`config.mk`:
```
export PLATFORM = asap7
export DESIGN_NAME = mc_command_arbiter
export DESIGN_NICKNAME = d
export VERILOG_FILES = /design/src/rtl/mc_command_arbiter_pkg.sv /design/src/rtl/mc_frame_timer.sv /design/src/rtl/mc_command_arbiter.sv
export SDC_FILE = /design/constraint.sdc
export NUM_CORES = 1
export LEC_CHECK = 0
export ABC_AREA = 0
export BUFFER_PORTS_ARGS = -buffer_cell BUFx2_ASAP7_75t_R
export CORE_MARGIN = 1
export CORE_UTILIZATION = 53
export CORNER = BC
export CTS_BUF_LIST = BUFx8_ASAP7_75t_R
export DETAILED_ROUTE_END_ITERATION = 16
export PLACE_DENSITY = 0.76
export SYNTH_ARGS = -nofsm -noshare
export SYNTH_HDL_FRONTEND = slang
export SYNTH_SLANG_ARGS = --single-unit
```
`constraint.sdc`:
```
# times in ps, capacitances in fF
create_clock -name clk_i -period 550 [get_ports clk_i]
set_input_delay 82.5 -clock clk_i [delete_from_list [all_inputs] [get_ports clk_i]]
set_output_delay 82.5 -clock clk_i [all_outputs]
set_load 0.5 [all_outputs]
```
`src/rtl/mc_command_arbiter_pkg.sv`:
```
// Shared types and constants for the motor-controller command arbiter and its
// frame timing helpers.
package mc_command_arbiter_pkg;

  typedef enum logic [1:0] {
    ST_NEUTRAL = 2'd0,
    ST_OWNED   = 2'd1,
    ST_TIMEOUT = 2'd2,
    ST_STOP    = 2'd3
  } arb_state_e;

  localparam logic [4:0] MC_NEUTRAL  = 5'b00001;

  localparam logic [1:0] DIR_ILLEGAL = 2'b00;
  localparam logic [1:0] DIR_NEUTRAL = 2'b01;
  localparam logic [1:0] DIR_FWD     = 2'b10;
  localparam logic [1:0] DIR_REV     = 2'b11;

  // Bit 0 is the most important source, so the lowest set bit wins.
  function automatic logic [2:0] pick_highest(input logic [2:0] req);
    logic [2:0] grant;
    grant = 3'b000;
    if (req[0])      grant = 3'b001;
    else if (req[1]) grant = 3'b010;
    else if (req[2]) grant = 3'b100;
    return grant;
  endfunction

  function automatic logic is_illegal(input logic [4:0] cmd);
    return (cmd[1:0] == DIR_ILLEGAL);
  endfunction

endpackage

```
`src/rtl/mc_frame_timer.sv`:
```
// Free-running frame counter; tick_o marks the last cycle of every frame.
module mc_frame_timer #(
  parameter int unsigned CYCLES = 1100000
) (
  input  logic clk_i,
  input  logic rst_i,
  output logic tick_o
);

  localparam int unsigned CNT_W = (CYCLES > 1) ? $clog2(CYCLES) : 1;
  localparam logic [CNT_W-1:0] LAST = CNT_W'(CYCLES - 1);

  logic [CNT_W-1:0] count_q;

  assign tick_o = (count_q == LAST);

  always_ff @(posedge clk_i) begin
    if (rst_i) begin
      count_q <= '0;
    end else if (tick_o) begin
      count_q <= '0;
    end else begin
      count_q <= count_q + CNT_W'(1);
    end
  end

endmodule

```
`src/rtl/mc_command_arbiter.sv`:
```
// Frame-based arbiter choosing which source drives the motor-controller command,
// with emergency stop, preemption, an owner watchdog and illegal-direction trapping.
module mc_command_arbiter
  import mc_command_arbiter_pkg::*;
#(
  parameter int unsigned FRAME_CYCLES = 1100000,
  parameter int unsigned WDOG_FRAMES  = 8
) (
  input  logic       clk_i,
  input  logic       rst_i,
  input  logic       estop_i,
  input  logic [2:0] req_i,
  input  logic [2:0] upd_i,
  input  logic [4:0] cmd0_i,
  input  logic [4:0] cmd1_i,
  input  logic [4:0] cmd2_i,
  output logic [4:0] desired_mc_o,
  output logic [2:0] gnt_o,
  output logic       mc_update_o,
  output logic       timeout_o,
  output logic       cmd_err_o
);

  localparam int unsigned WDOG_W = $clog2(WDOG_FRAMES + 1);
  localparam logic [WDOG_W-1:0] WDOG_LIMIT = WDOG_W'(WDOG_FRAMES);

  logic              tick;
  arb_state_e        state_q, state_d;
  logic [2:0]        gnt_q, gnt_d;
  logic [4:0]        desired_q, desired_d;
  logic              mc_update_q;
  logic              timeout_q;
  logic              cmd_err_q, cmd_err_d;
  logic [WDOG_W-1:0] wdog_q, wdog_d;
  logic              upd_seen_q, upd_seen_d;

  logic              upd_seen_now;
  logic              owner_req;
  logic [2:0]        higher_req;
  logic              load_cmd;
  logic [4:0]        cmd_sel;

  mc_frame_timer #(
    .CYCLES(FRAME_CYCLES)
  ) u_frame_timer (
    .clk_i (clk_i),
    .rst_i (rst_i),
    .tick_o(tick)
  );

  // For a one-hot owner, gnt-1 masks exactly the more important sources.
  assign higher_req   = req_i & (gnt_q - 3'd1);
  assign owner_req    = |(req_i & gnt_q);
  assign upd_seen_now = upd_seen_q | (|(upd_i & gnt_q));

  always_comb begin
    state_d    = state_q;
    gnt_d      = gnt_q;
    desired_d  = desired_q;
    cmd_err_d  = cmd_err_q;
    wdog_d     = wdog_q;
    upd_seen_d = upd_seen_now;
    load_cmd   = 1'b0;
    cmd_sel    = cmd2_i;

    if (tick) begin
      upd_seen_d = 1'b0;
      if (estop_i) begin
        state_d   = ST_STOP;
        gnt_d     = 3'b000;
        desired_d = MC_NEUTRAL;
        wdog_d    = '0;
      end else begin
        case (state_q)
          ST_STOP: begin
            state_d   = ST_NEUTRAL;
            gnt_d     = 3'b000;
            desired_d = MC_NEUTRAL;
          end
          ST_NEUTRAL: begin
            if (|req_i) begin
              state_d  = ST_OWNED;
              gnt_d    = pick_highest(req_i);
              wdog_d   = '0;
              load_cmd = 1'b1;
            end
          end
          ST_OWNED, ST_TIMEOUT: begin
            if (|higher_req) begin
              state_d  = ST_OWNED;
              gnt_d    = pick_highest(higher_req);
              wdog_d   = '0;
              load_cmd = 1'b1;
            end else if (!owner_req) begin
              if (|req_i) begin
                state_d  = ST_OWNED;
                gnt_d    = pick_highest(req_i);
                wdog_d   = '0;
                load_cmd = 1'b1;
              end else begin
                state_d   = ST_NEUTRAL;
                gnt_d     = 3'b000;
                desired_d = MC_NEUTRAL;
                wdog_d    = '0;
              end
            end else if (state_q == ST_TIMEOUT) begin
              desired_d = MC_NEUTRAL;
            end else if (upd_seen_now) begin
              wdog_d   = '0;
              load_cmd = 1'b1;
            end else if ((wdog_q + WDOG_W'(1)) >= WDOG_LIMIT) begin
              state_d   = ST_TIMEOUT;
              wdog_d    = wdog_q + WDOG_W'(1);
              desired_d = MC_NEUTRAL;
            end else begin
              wdog_d   = wdog_q + WDOG_W'(1);
              load_cmd = 1'b1;
            end
          end
          default: begin
            state_d   = ST_NEUTRAL;
            gnt_d     = 3'b000;
            desired_d = MC_NEUTRAL;
          end
        endcase
      end
    end

    if (load_cmd) begin
      if (gnt_d[0])      cmd_sel = cmd0_i;
      else if (gnt_d[1]) cmd_sel = cmd1_i;
      else               cmd_sel = cmd2_i;
      if (is_illegal(cmd_sel)) begin
        desired_d = MC_NEUTRAL;
        cmd_err_d = 1'b1;
      end else begin
        desired_d = cmd_sel;
      end
    end
  end

  // desired_d only differs from desired_q on a tick, so the compare yields a one-cycle pulse.
  always_ff @(posedge clk_i) begin
    if (rst_i) begin
      state_q     <= ST_NEUTRAL;
      gnt_q       <= 3'b000;
      desired_q   <= MC_NEUTRAL;
      mc_update_q <= 1'b0;
      timeout_q   <= 1'b0;
      cmd_err_q   <= 1'b0;
      wdog_q      <= '0;
      upd_seen_q  <= 1'b0;
    end else begin
      state_q     <= state_d;
      gnt_q       <= gnt_d;
      desired_q   <= desired_d;
      mc_update_q <= (desired_d != desired_q);
      timeout_q   <= (state_d == ST_TIMEOUT);
      cmd_err_q   <= cmd_err_d;
      wdog_q      <= wdog_d;
      upd_seen_q  <= upd_seen_d;
    end
  end

  assign desired_mc_o = desired_q;
  assign gnt_o        = gnt_q;
  assign mc_update_o  = mc_update_q;
  assign timeout_o    = timeout_q;
  assign cmd_err_o    = cmd_err_q;

endmodule
```
==> metrics, run 1 <==
status finished clean; cells resized by post-CTS repair 0; Critical Path RT 586 ps; Detailed Route WL 682 um; Psw 50.9 uW; Die X 10.4 um; CTS root buf BUFx8; path category of the worst min-delay check reg -> reg; synthesis-stage register bit count 39; Initial Utilization 0.555; most frequent cells in the layout DFFHQNx1 (39), BUFx2 (34), AND3x1 (31), INVx1 (30), NAND2x1 (23); clk slew on worst S/H paths 13 ps; Worst slew margin 0.755; Worst VDD drop 1.81 mV; Routed Antenna Nets 0; Switching Fraction 0.242; critical path buffer and inverter count 0; synthesis warning total 1; Vias 2831; worst path cell trace OR5x1, OR2x2, OR4x1, AO221x1, OAI21x1, AOI211x1, OA211x2, AO221x1, AO221x1, OA31x2; number of cells on the critical path 10; Iter 0 DRT Violations 71; Worst path max stage delay 49 ps; final worst-path cycle share 0.639; largest net degree at the start of global routing 20; post-synth cell types 36; Net Count, Synth 334; post-layout instance area approximately 42 um^2; # nets final 360; Max-cap violations 0; Buffers on Ports 34; syn avg cell area 0.120 um^2; Vias/cell 7.13; hold slack 45.9 ps; io pins 35; drt wl/cell 1.72 um; post-synthesis cell area 37.4 um^2; delay-heaviest family, CP compound AO/OA/AOI/OAI gates; Seq pwr share 0.516; PwrDens about 5000 nW/um^2; DIE HEIGHT just over 10 um; GRT Residual Overflow 0; vias in the first global route roughly 2700; Skew-Pair Late Insertion Delay 37 ps; leakage power total 0.0262 uW; share of layout cells above drive strength 1 0.329; Post-Syn Instances 310; filler cell count 375; 1st-pass router iterations 4; CTS tree built; Setup crit start kind register; Slew Limit Fails 0; routability cong. 0.580; DIE AREA 108 um^2; Slew @ Worst Pin ~78 ps; placed cell area 40.5 um^2; Max stage delay cell, worst path OR5x1; CP Data Arrival Time 388 ps; CTS Sinks 39; Worst Setup End Kind register; final number of setup-violating endpoints 0; Layout area overhead 11.3%; post-synthesis sequential area ratio 0.304; ANT cells 0; HPWL Detailed 526 um; first-pass GRT wire length 1150 um; Reg2Reg Depth 10; cts bufs inserted 5; post-layout util 0.617; post-CTS setup buffer count 0; GR Util All Layers 0.0792; Final Hold Fails 0; clock skew 1.88 ps; Comb pwr share 0.076; hold depth 2; P_int 160 uW; Setup Crit Path Kind reg -> reg; Row Count 30; Post-CTS Hold Fix Bufs 0; clock tree buffer depth 2; Core Box Area 67.4 um^2; clock power share 0.407; htree depth 2; Fin Setup TNS 0 ps; RSZ-0062 raised after global routing no; post-layout min period ~350 ps; crit-path most repeated cell AO221x1; largest fanout on the critical path 7; DR DRC count 0; Achievable Freq 2840 MHz; most common cell after layout, fill and taps aside DFFHQNx1
-- cells in the mapped netlist --
master,n,area (um^2)
DFFHQNx1,39,11.4
AND3x1,31,2.71
INVx1,30,1.31
NAND2x1,23,2.01
NOR2x1,21,1.84
OR3x1,17,1.49
AND2x2,16,1.40
OA21x2,16,1.63
BUFx2,14,1.02
OR2x2,14,1.22
AO21x1,12,1.05
OA211x2,12,1.40
AND4x1,6,0.612
AND5x1,5,0.583
AO221x1,5,0.729
AOI211x1,5,0.875
OR4x1,5,0.510
OR5x1,5,0.583
OAI21x1,4,0.467
AO211x2,3,0.700
AO22x1,3,0.394
AO32x1,3,0.350
AOI21x1,3,0.350
NAND3x1,3,0.481
XOR2x2,3,0.481
AOI22x1,2,0.292
AND2x4,1,0.146
AO33x2,1,0.146
AOI221x1,1,0.204
BUFx3,1,0.0875
INVx2,1,0.0583
NOR3x1,1,0.160
OA22x2,1,0.146
OA31x2,1,0.219
OAI22x1,1,0.146
XNOR2x1,1,0.175
-- final timing paths --
kind	slack, ps	startpoint	endpoint
max reg2reg	198	u_frame_timer.count_q[0]$_SDFF_PP0_	mc_update_o$_SDFF_PP0_
min	46	u_frame_timer.count_q[4]$_SDFF_PP0_	u_frame_timer.count_q[4]$_SDFF_PP0_
max	198	u_frame_timer.count_q[0]$_SDFF_PP0_	mc_update_o$_SDFF_PP0_
min reg2reg	46	u_frame_timer.count_q[4]$_SDFF_PP0_	u_frame_timer.count_q[4]$_SDFF_PP0_
-- registers in the layout, summed over array words and instances, names as in the netlist --
signal	cells
upd_seen_q	1
u_frame_timer.count_q	21
state_q	2
timeout_o	1
gnt_o	3
desired_mc_o	5
wdog_q	4
cmd_err_o	1
mc_update_o	1
-- power by group through the flow --
stage | sequential, uW | clock (uW) | combinational (uW)
global placement | 112 | 0 | 15.9
CTS | 109 | 86.5 | 16.0
finish | 109 | 85.8 | 16.1
floorplan | 112 | 0 | 11.8
global route | 109 | 89.6 | 16.8
detailed placement | 112 | 0 | 16.0
-- through the flow --
| step | setup WS (ps) | cells | total power, uW |
|---|---|---|---|
| floorplan | 206 | 310 | 124 |
| global placement | 195 | 389 | 128 |
| detailed placement | 191 | 389 | 128 |
| CTS | 201 | 397 | 211 |
| global route | 192 | 397 | 215 |
| finish | 198 | 397 | 211 |
-- kinds of logic after synthesis --
| kind of cell | count (synthesis) | share of synthesized area |
|---|---|---|
| flip-flops | 39 | 0.304 |
| buffers and inverters | 46 | 0.0664 |
| XOR/XNOR | 4 | 0.0176 |
| AND/OR/NAND/NOR | 148 | 0.368 |
| AO/OA/AOI/OAI | 73 | 0.244 |
-- tightest hold or removal path, stage by stage, from the launching register on --
cell and delay [ps]:
DFFHQNx1 39, NAND2x1 7, AND3x1 11
-- area by class of cell --
type	instances	area, um^2	area share
repair buffers	34	2.48	0.0596
clock inverters	3	0.233	0.00561
multi-input cells	225	23.5	0.565
clock buffers	5	0.875	0.0210
flip-flops and latches	39	11.4	0.273
well taps	60	1.75	0.0421
inverters	31	1.37	0.0330
-- metal layers --
metal	GRT usage	routed length [um]	part of all wire	up-vias
M7	0	0	0	-
M6	0	0	0	0
M5	0.0215	21	0.031	0
M4	0.0248	62	0.091	26
M3	0.156	329	0.48	144
M2	0.181	269	0.39	1502
M1	-	-	-	1159
(Power assumes the default switching activity.)
==> run 2: changes to the inputs <==
==> constraint.sdc (replaced) <==
# times in ps, capacitances in fF
create_clock -name clk_i -period 370 [get_ports clk_i]
set_input_delay 55.5 -clock clk_i [delete_from_list [all_inputs] [get_ports clk_i]]
set_output_delay 55.5 -clock clk_i [all_outputs]
set_load 0.5 [all_outputs]
==> run 2 against run 1 <==
Flip-flop and latch count is the same. Die area is the same. Register-to-register slack lost 160 ps. Count of clock-buffer cells in the layout is the same. Sequential share of layout area shrank 0.27 points. Final area grew 0.98%. Critical path type unchanged. Total power grew 44%.
==> metrics, run 2 (synthesis results as in run 1) <==
Worst slew margin 0.749 (-0.00627); Detailed Route WL 695 um (+1.9%); Routed Antenna Nets 0 (unchanged); 1st-pass router iterations 2 (-2); GR Util M3 0.144 (-0.0125); Max-cap violations 0 (unchanged); post-CTS setup buffer count 0 (unchanged); largest fanout on the critical path 5 (-2); Worst Hold Launch rst_i; Setup crit start kind register; M4 usage 0.0218 (-0.00296); Initial Utilization 0.555 (unchanged); # nets final 366 (+1.7%); htree depth 2 (unchanged); Setup Crit Path Kind reg -> reg; drt wl/cell 1.73 um (+0.64%); final worst-path cycle share 0.908 (+0.269); Fin Setup TNS 0 ps (unchanged); clk slew on worst S/H paths 12 ps (about the same); status finished clean; RSZ-0062 raised after global routing no; final number of setup-violating endpoints 0 (unchanged); leakage power total 0.0270 uW (+3.0%); clock skew 1.77 ps (-0.109 ps); M2 Use GR 0.189 (+0.00799); cells resized by post-CTS repair 0 (unchanged); DR DRC count 0 (unchanged); Worst R2R End u_frame_timer.count_q[20]$_SDFF_PP0_; Slew @ Worst Pin 80.3 ps (+2.01 ps); DIE HEIGHT 10.4 um (unchanged); Worst Setup End Kind register; GR Util All Layers 0.0780 (-0.00119); most frequent cells in the layout DFFHQNx1 (39), BUFx2 (34), INVx1 (31), AND3x1 (31), NAND2x1 (23); most common cell after layout, fill and taps aside DFFHQNx1; Reg2Reg Depth 10 (unchanged); post-layout util 0.623 (+0.00606); CP Data Arrival Time 368 ps (-20 ps); GRT Residual Overflow 0 (unchanged); RR Startpoint u_frame_timer.count_q[0]$_SDFF_PP0_; Worst Hold End gnt_o[2]$_SDFFE_PP0P_; ANT cells 0 (unchanged); io pins 35 (unchanged); cts bufs inserted 5 (unchanged); CTS tree built; clock tree buffer depth 2 (unchanged); path category of the worst min-delay check in -> reg; Buffers on Ports 34 (unchanged); Row Count 30 (unchanged); first-pass GRT wire length 1130 um (-1.9%); Iter 0 DRT Violations 100 (+41%); crit path from u_frame_timer.count_q[0]$_SDFF_PP0_; Slew Limit Fails 0 (unchanged); Reg2Reg Setup Slack 34 ps (-164 ps); Largest Register u_frame_timer.count_q; Achievable Freq 2980 MHz (+4.7%); Final Hold Fails 0 (unchanged); Post-CTS Hold Fix Bufs 0 (unchanged); DIE AREA 108 um^2 (unchanged); Core Box Area 67.4 um^2 (unchanged); Vias/cell 7.34 (+2.9%); hold depth 2 (unchanged); routability cong. 0.567 (-2.3%); Worst VDD drop 2.80 mV (+55%); HPWL Detailed 545 um (+3.5%); CTS Sinks 39 (unchanged); share of layout cells above drive strength 1 0.336 (+0.00688); vias in the first global route 2517 (-6.0%); post-layout min period 336 ps (-15.6 ps); largest net degree at the start of global routing 20 (unchanged); Vias 2949 (+4.2%); Skew-Pair Late Insertion Delay 36 ps (about the same); Critical Path RT 402 ps (-184 ps); max reg flops 21 (unchanged); PwrDens 7220 nW/um^2 (+43%); most used routing layer M2; filler cell count 367 (-2.1%); Die X 10.4 um (unchanged); Layout area overhead 12.4%; CTS root buf BUFx8
-- run 2: cell types whose count changed in the layout (fill, tap and decap cells not counted) --
cell / delta
BUFx3: +6
INVx1: +1
INVx2: -1
INVx5: -1
-- run 2: report_power, final --
group | switching (uW) | internal (uW) | total [uW]
clock | 54.3 | 63.3 | 118
combinational | 12.5 | 11.4 | 23.9
sequential | 1.35 | 161 | 162
total | 68.1 | 235 | 303
-- run 2: worst max path at each step --
stage	slack (ps)	end	cells after the start
2_1_floorplan	32	u_frame_timer.count_q[20]$_SDFF_PP0_	11
3_3_place_gp	36	u_frame_timer.count_q[20]$_SDFF_PP0_	10
3_5_place_dp	32	u_frame_timer.count_q[20]$_SDFF_PP0_	10
4_1_cts	36	u_frame_timer.count_q[20]$_SDFF_PP0_	10
5_1_grt	27	u_frame_timer.count_q[20]$_SDFF_PP0_	10
6_report	34	u_frame_timer.count_q[20]$_SDFF_PP0_	10
-- run 2: per-layer routing --
| layer | share of wire | vias up | wire length, um |
|---|---|---|---|
| M1 | - | 1170 | - |
| M2 | 0.41 | 1557 | 285 |
| M3 | 0.46 | 197 | 319 |
| M4 | 0.094 | 25 | 65 |
| M5 | 0.036 | 0 | 25 |
| M6 | 0 | 0 | 0 |
| M7 | 0 | - | 0 |
-- run 2: worst max-delay path, cell delays in order, from the launching register on --
cell	delay, ps
DFFHQNx1	48
OR5x1	37
OR5x1	45
OR4x1	37
OR3x1	30
OR2x2	23
OR3x1	29
OR3x1	28
OR2x2	22
XNOR2x1	16
AND2x4	14
-- run 2: metrics by stage --
stage	hold WS (ps)	instance area [um^2]	setup slack, ps	cells	total power [uW]
3_3_place_gp	45.6	41.0	36.1	395	190
2_1_floorplan	43.7	37.4	31.5	310	184
6_report	34.0	42.0	34.1	402	303
3_5_place_dp	47.1	41.0	31.9	395	191
5_1_grt	33.8	42.0	26.5	402	310
4_1_cts	33.5	42.0	35.8	402	305
-- run 2: final cells by class --
cell class | instances | area (um^2) | area share
Multi-Input combinational cell | 225 | 23.5 | 0.560
Sequential cell | 39 | 11.4 | 0.271
Timing Repair Buffer | 40 | 3.00 | 0.0715
Tap cell | 60 | 1.75 | 0.0417
Inverter | 31 | 1.37 | 0.0326
Clock buffer | 5 | 0.875 | 0.0208
Clock inverter | 2 | 0.117 | 0.00278
==> run 3: changes to the inputs <==
--- a/config.mk
+++ b/config.mk
@@ -15,4 +15,6 @@
 export PLACE_DENSITY = 0.76
 export SYNTH_ARGS = -nofsm -noshare
 export SYNTH_HDL_FRONTEND = slang
+export SYNTH_HIERARCHICAL = 1
+export SYNTH_MINIMUM_KEEP_SIZE = 0
 export SYNTH_SLANG_ARGS = --single-unit
==> run 3 against run 2 <==
Flip-flop and latch count did not move. Synthesized area rose by 4.9%. Sequential power barely moved. Core utilization fell by 2.5 points. First-iteration DRC count fell by 54%. Final cell count did not move. Highest routed layer unchanged. Clock skew rose by 0.25 ps. Die area rose by 3.9%. Critical path type unchanged.
==> metrics, run 3 <==
Net Count, Synth 334 (unchanged); post-layout util 0.599 (-0.0248); largest fanout on the critical path 6 (+1); dpl ws 19.8 ps (-12.1 ps); path category of the worst min-delay check in -> reg; post-synthesis cell area 39.2 um^2 (+4.9%); Initial Utilization 0.549 (-0.00596); GR Util All Layers 0.0779 (-0.000105); # nets final 364 (-0.55%); most frequent cell after synthesis DFFHQNx1; GRT Residual Overflow 0 (unchanged); Switching Fraction 0.224 (-0.000280); vias in the first global route 2638 (+4.8%); clock tree buffer depth 2 (unchanged); Achievable Freq 2890 MHz (-3.0%); Worst Setup End Kind register; cells resized by post-CTS repair 0 (unchanged); Core Box Area 71.4 um^2 (+6.0%); Psw 67.9 uW (-0.32%); CTS Sinks 39 (unchanged); Buffers on Ports 34 (unchanged); Seq pwr share 0.535 (about the same); Fin Setup TNS 0 ps (unchanged); Die X 10.6 um (+1.9%); final worst-path cycle share 0.936 (+0.0285); most common cell after layout, fill and taps aside DFFHQNx1; Iter 0 DRT Violations 46 (-54%); 1st-pass router iterations 3 (+1); Row Count 31 (+3.3%); io pins 35 (unchanged); Reg2Reg Setup Slack 24 ps (-11 ps); Reg2Reg Depth 12 (+2); hold depth 2 (unchanged); drt wl/cell 1.72 um (-0.43%); first-pass GRT wire length 1150 um (+1.6%); Main synth FF type DFFHQNx1; post-layout min period 346 ps (+10.5 ps); Vias 2834 (-3.9%); most frequent cells in the layout DFFHQNx1 (39), BUFx2 (34), INVx1 (28), AND3x1 (22), NAND2x1 (21); Worst VDD drop 2.19 mV (-22%); leakage power total 0.0289 uW (+7.2%); cts bufs inserted 5 (unchanged); hold slack 38.8 ps (+4.79 ps); Synth top area share 0.290 (-0.0142); status finished clean; DIE AREA 112 um^2 (+3.9%); CTS tree built; Synth area leaders DFFHQNx1 (29%), AND3x1 (4.9%), NAND2x1 (4.7%); Max-cap violations 0 (unchanged); Setup Crit Path Kind reg -> reg; Worst Hold Launch rst_i; Worst R2R End mc_update_o$_SDFF_PP0_; post-synth cell types 46 (+28%); Post-CTS Hold Fix Bufs 0 (unchanged); Final Hold Fails 0 (unchanged); Largest Register u_frame_timer/count_q; Layout area overhead 9.12%; DIE HEIGHT 10.6 um (+1.9%); synthesis warning total 33 (+32); syn avg cell area 0.126 um^2 (+4.9%); routability cong. 0.553 (-2.5%); clk slew on worst S/H paths 12 ps (about the same); max reg flops 21 (unchanged); RSZ-0062 raised after global routing no; Worst slew margin 0.751 (+0.00181); Slew @ Worst Pin 79.8 ps (-0.579 ps); Worst Hold End wdog_q[2]$_SDFFE_PP0P_; CTS root buf BUFx8; share of layout cells above drive strength 1 0.385 (+0.0490); Vias/cell 7.05 (-3.9%); RR Startpoint u_frame_timer/count_q[8]$_SDFF_PP0_; post-synth top area cell DFFHQNx1; HPWL Detailed 540 um (-0.83%); Slew Limit Fails 0 (unchanged); final number of setup-violating endpoints 0 (unchanged); clock skew 2.01 ps (+0.245 ps); post-synthesis sequential area ratio 0.290 (-0.0142); Detailed Route WL 692 um (-0.43%); ANT cells 0 (unchanged); PwrDens 7080 nW/um^2 (-2.0%); PnR worst setup slack 23.6 ps (-10.5 ps); htree depth 2 (unchanged); Post-synth top cells DFFHQNx1 (39), INVx1 (27), AND3x1 (22); Critical Path RT 399 ps (-3 ps); P_int 235 uW (-0.16%); Skew-Pair Late Insertion Delay 36 ps (about the same); Routed Antenna Nets 0 (unchanged); post-CTS setup buffer count 0 (unchanged); synthesis-stage register bit count 39 (unchanged); CP Data Arrival Time 375 ps (+8 ps); largest net degree at the start of global routing 19 (-5.0%); clock power share 0.390 (+0.002); ys async rst share 0 (unchanged); Post-Syn Instances 310 (unchanged); Comb pwr share 0.075 (-0.004); DR DRC count 0 (unchanged); Setup crit start kind register
-- run 3: cell count changes after synthesis, sizes merged, moves of 4 or more --
cell and change:
AND3 -7, BUF +5, OAI21 +11, NOR2 -11
OR2 -7, AOI211 -4, OA31 +5, AO21 +5
AND5 -4
-- run 3: layer usage --
metal / vias up / wire [um] / track usage / share of wire
M3: 154 / 327 / 0.149 / 0.47
M2: 1489 / 287 / 0.185 / 0.41
M6: 0 / 0 / 0 / 0
M4: 30 / 53 / 0.0221 / 0.077
M5: 0 / 24 / 0.0234 / 0.035
M7: - / 0 / 0 / 0
M1: 1161 / - / - / -
-- run 3: cell type report --
| cell class | instances | area [um^2] |
|---|---|---|
| clock inverters | 2 | 0.117 |
| inverters | 32 | 1.69 |
| multi-input cells | 219 | 23.6 |
| clock buffers | 5 | 0.875 |
| repair buffers | 43 | 3.27 |
| flip-flops and latches | 39 | 11.4 |
| well taps | 62 | 1.81 |
| fillers | 419 | 28.7 |
-- run 3: cells by family (layout without fill, tap and decap cells) --
| kind of cell | count (synthesis) | after routing | synth area share |
|---|---|---|---|
| simple gates | 126 | 126 | 0.313 |
| compound gates | 88 | 88 | 0.269 |
| buf+inv | 52 | 82 | 0.107 |
| xor+xnor | 5 | 5 | 0.0208 |
| flops | 39 | 39 | 0.290 |
-- run 3: worst max-delay path by stage --
stage | end | depth (start not counted) | slack [ps] | startpoint
after floorplan | mc_update_o$_SDFF_PP0_ | 14 | 22 | u_frame_timer/count_q[12]$_SDFF_PP0_
after global placement | mc_update_o$_SDFF_PP0_ | 12 | 25 | u_frame_timer/count_q[8]$_SDFF_PP0_
after detailed placement | mc_update_o$_SDFF_PP0_ | 12 | 20 | u_frame_timer/count_q[8]$_SDFF_PP0_
after CTS | mc_update_o$_SDFF_PP0_ | 12 | 24 | u_frame_timer/count_q[8]$_SDFF_PP0_
after global routing | mc_update_o$_SDFF_PP0_ | 12 | 15 | u_frame_timer/count_q[8]$_SDFF_PP0_
final | mc_update_o$_SDFF_PP0_ | 12 | 24 | u_frame_timer/count_q[8]$_SDFF_PP0_
-- run 3: critical path, cell delays in order, from the launching register on --
cell      delay (ps)
DFFHQNx1          45
AND4x1            28
AND4x1            23
AND4x1            38
INVx1             14
OR5x1             38
OA22x2            28
AND3x1            17
OA31x2            22
OR2x2             27
NAND3x1           14
AO32x1            22
OA31x2            20
-- run 3: power groups by stage --
| stage | Clock [uW] | Combinational [uW] | Sequential (uW) |
|---|---|---|---|
| floorplan | 0 | 18.1 | 167 |
| global placement | 0 | 22.6 | 167 |
| detailed placement | 0 | 22.7 | 167 |
| CTS | 119 | 22.7 | 162 |
| global route | 124 | 23.7 | 162 |
| finish | 118 | 22.8 | 162 |
-- run 3: per-stage QoR --
stage | instances | total power, uW | cell area, um^2
2_1_floorplan | 310 | 185 | 39.2
3_3_place_gp | 395 | 189 | 41.8
3_5_place_dp | 395 | 190 | 41.8
4_1_cts | 402 | 303 | 42.7
5_1_grt | 402 | 310 | 42.7
6_report | 402 | 303 | 42.7
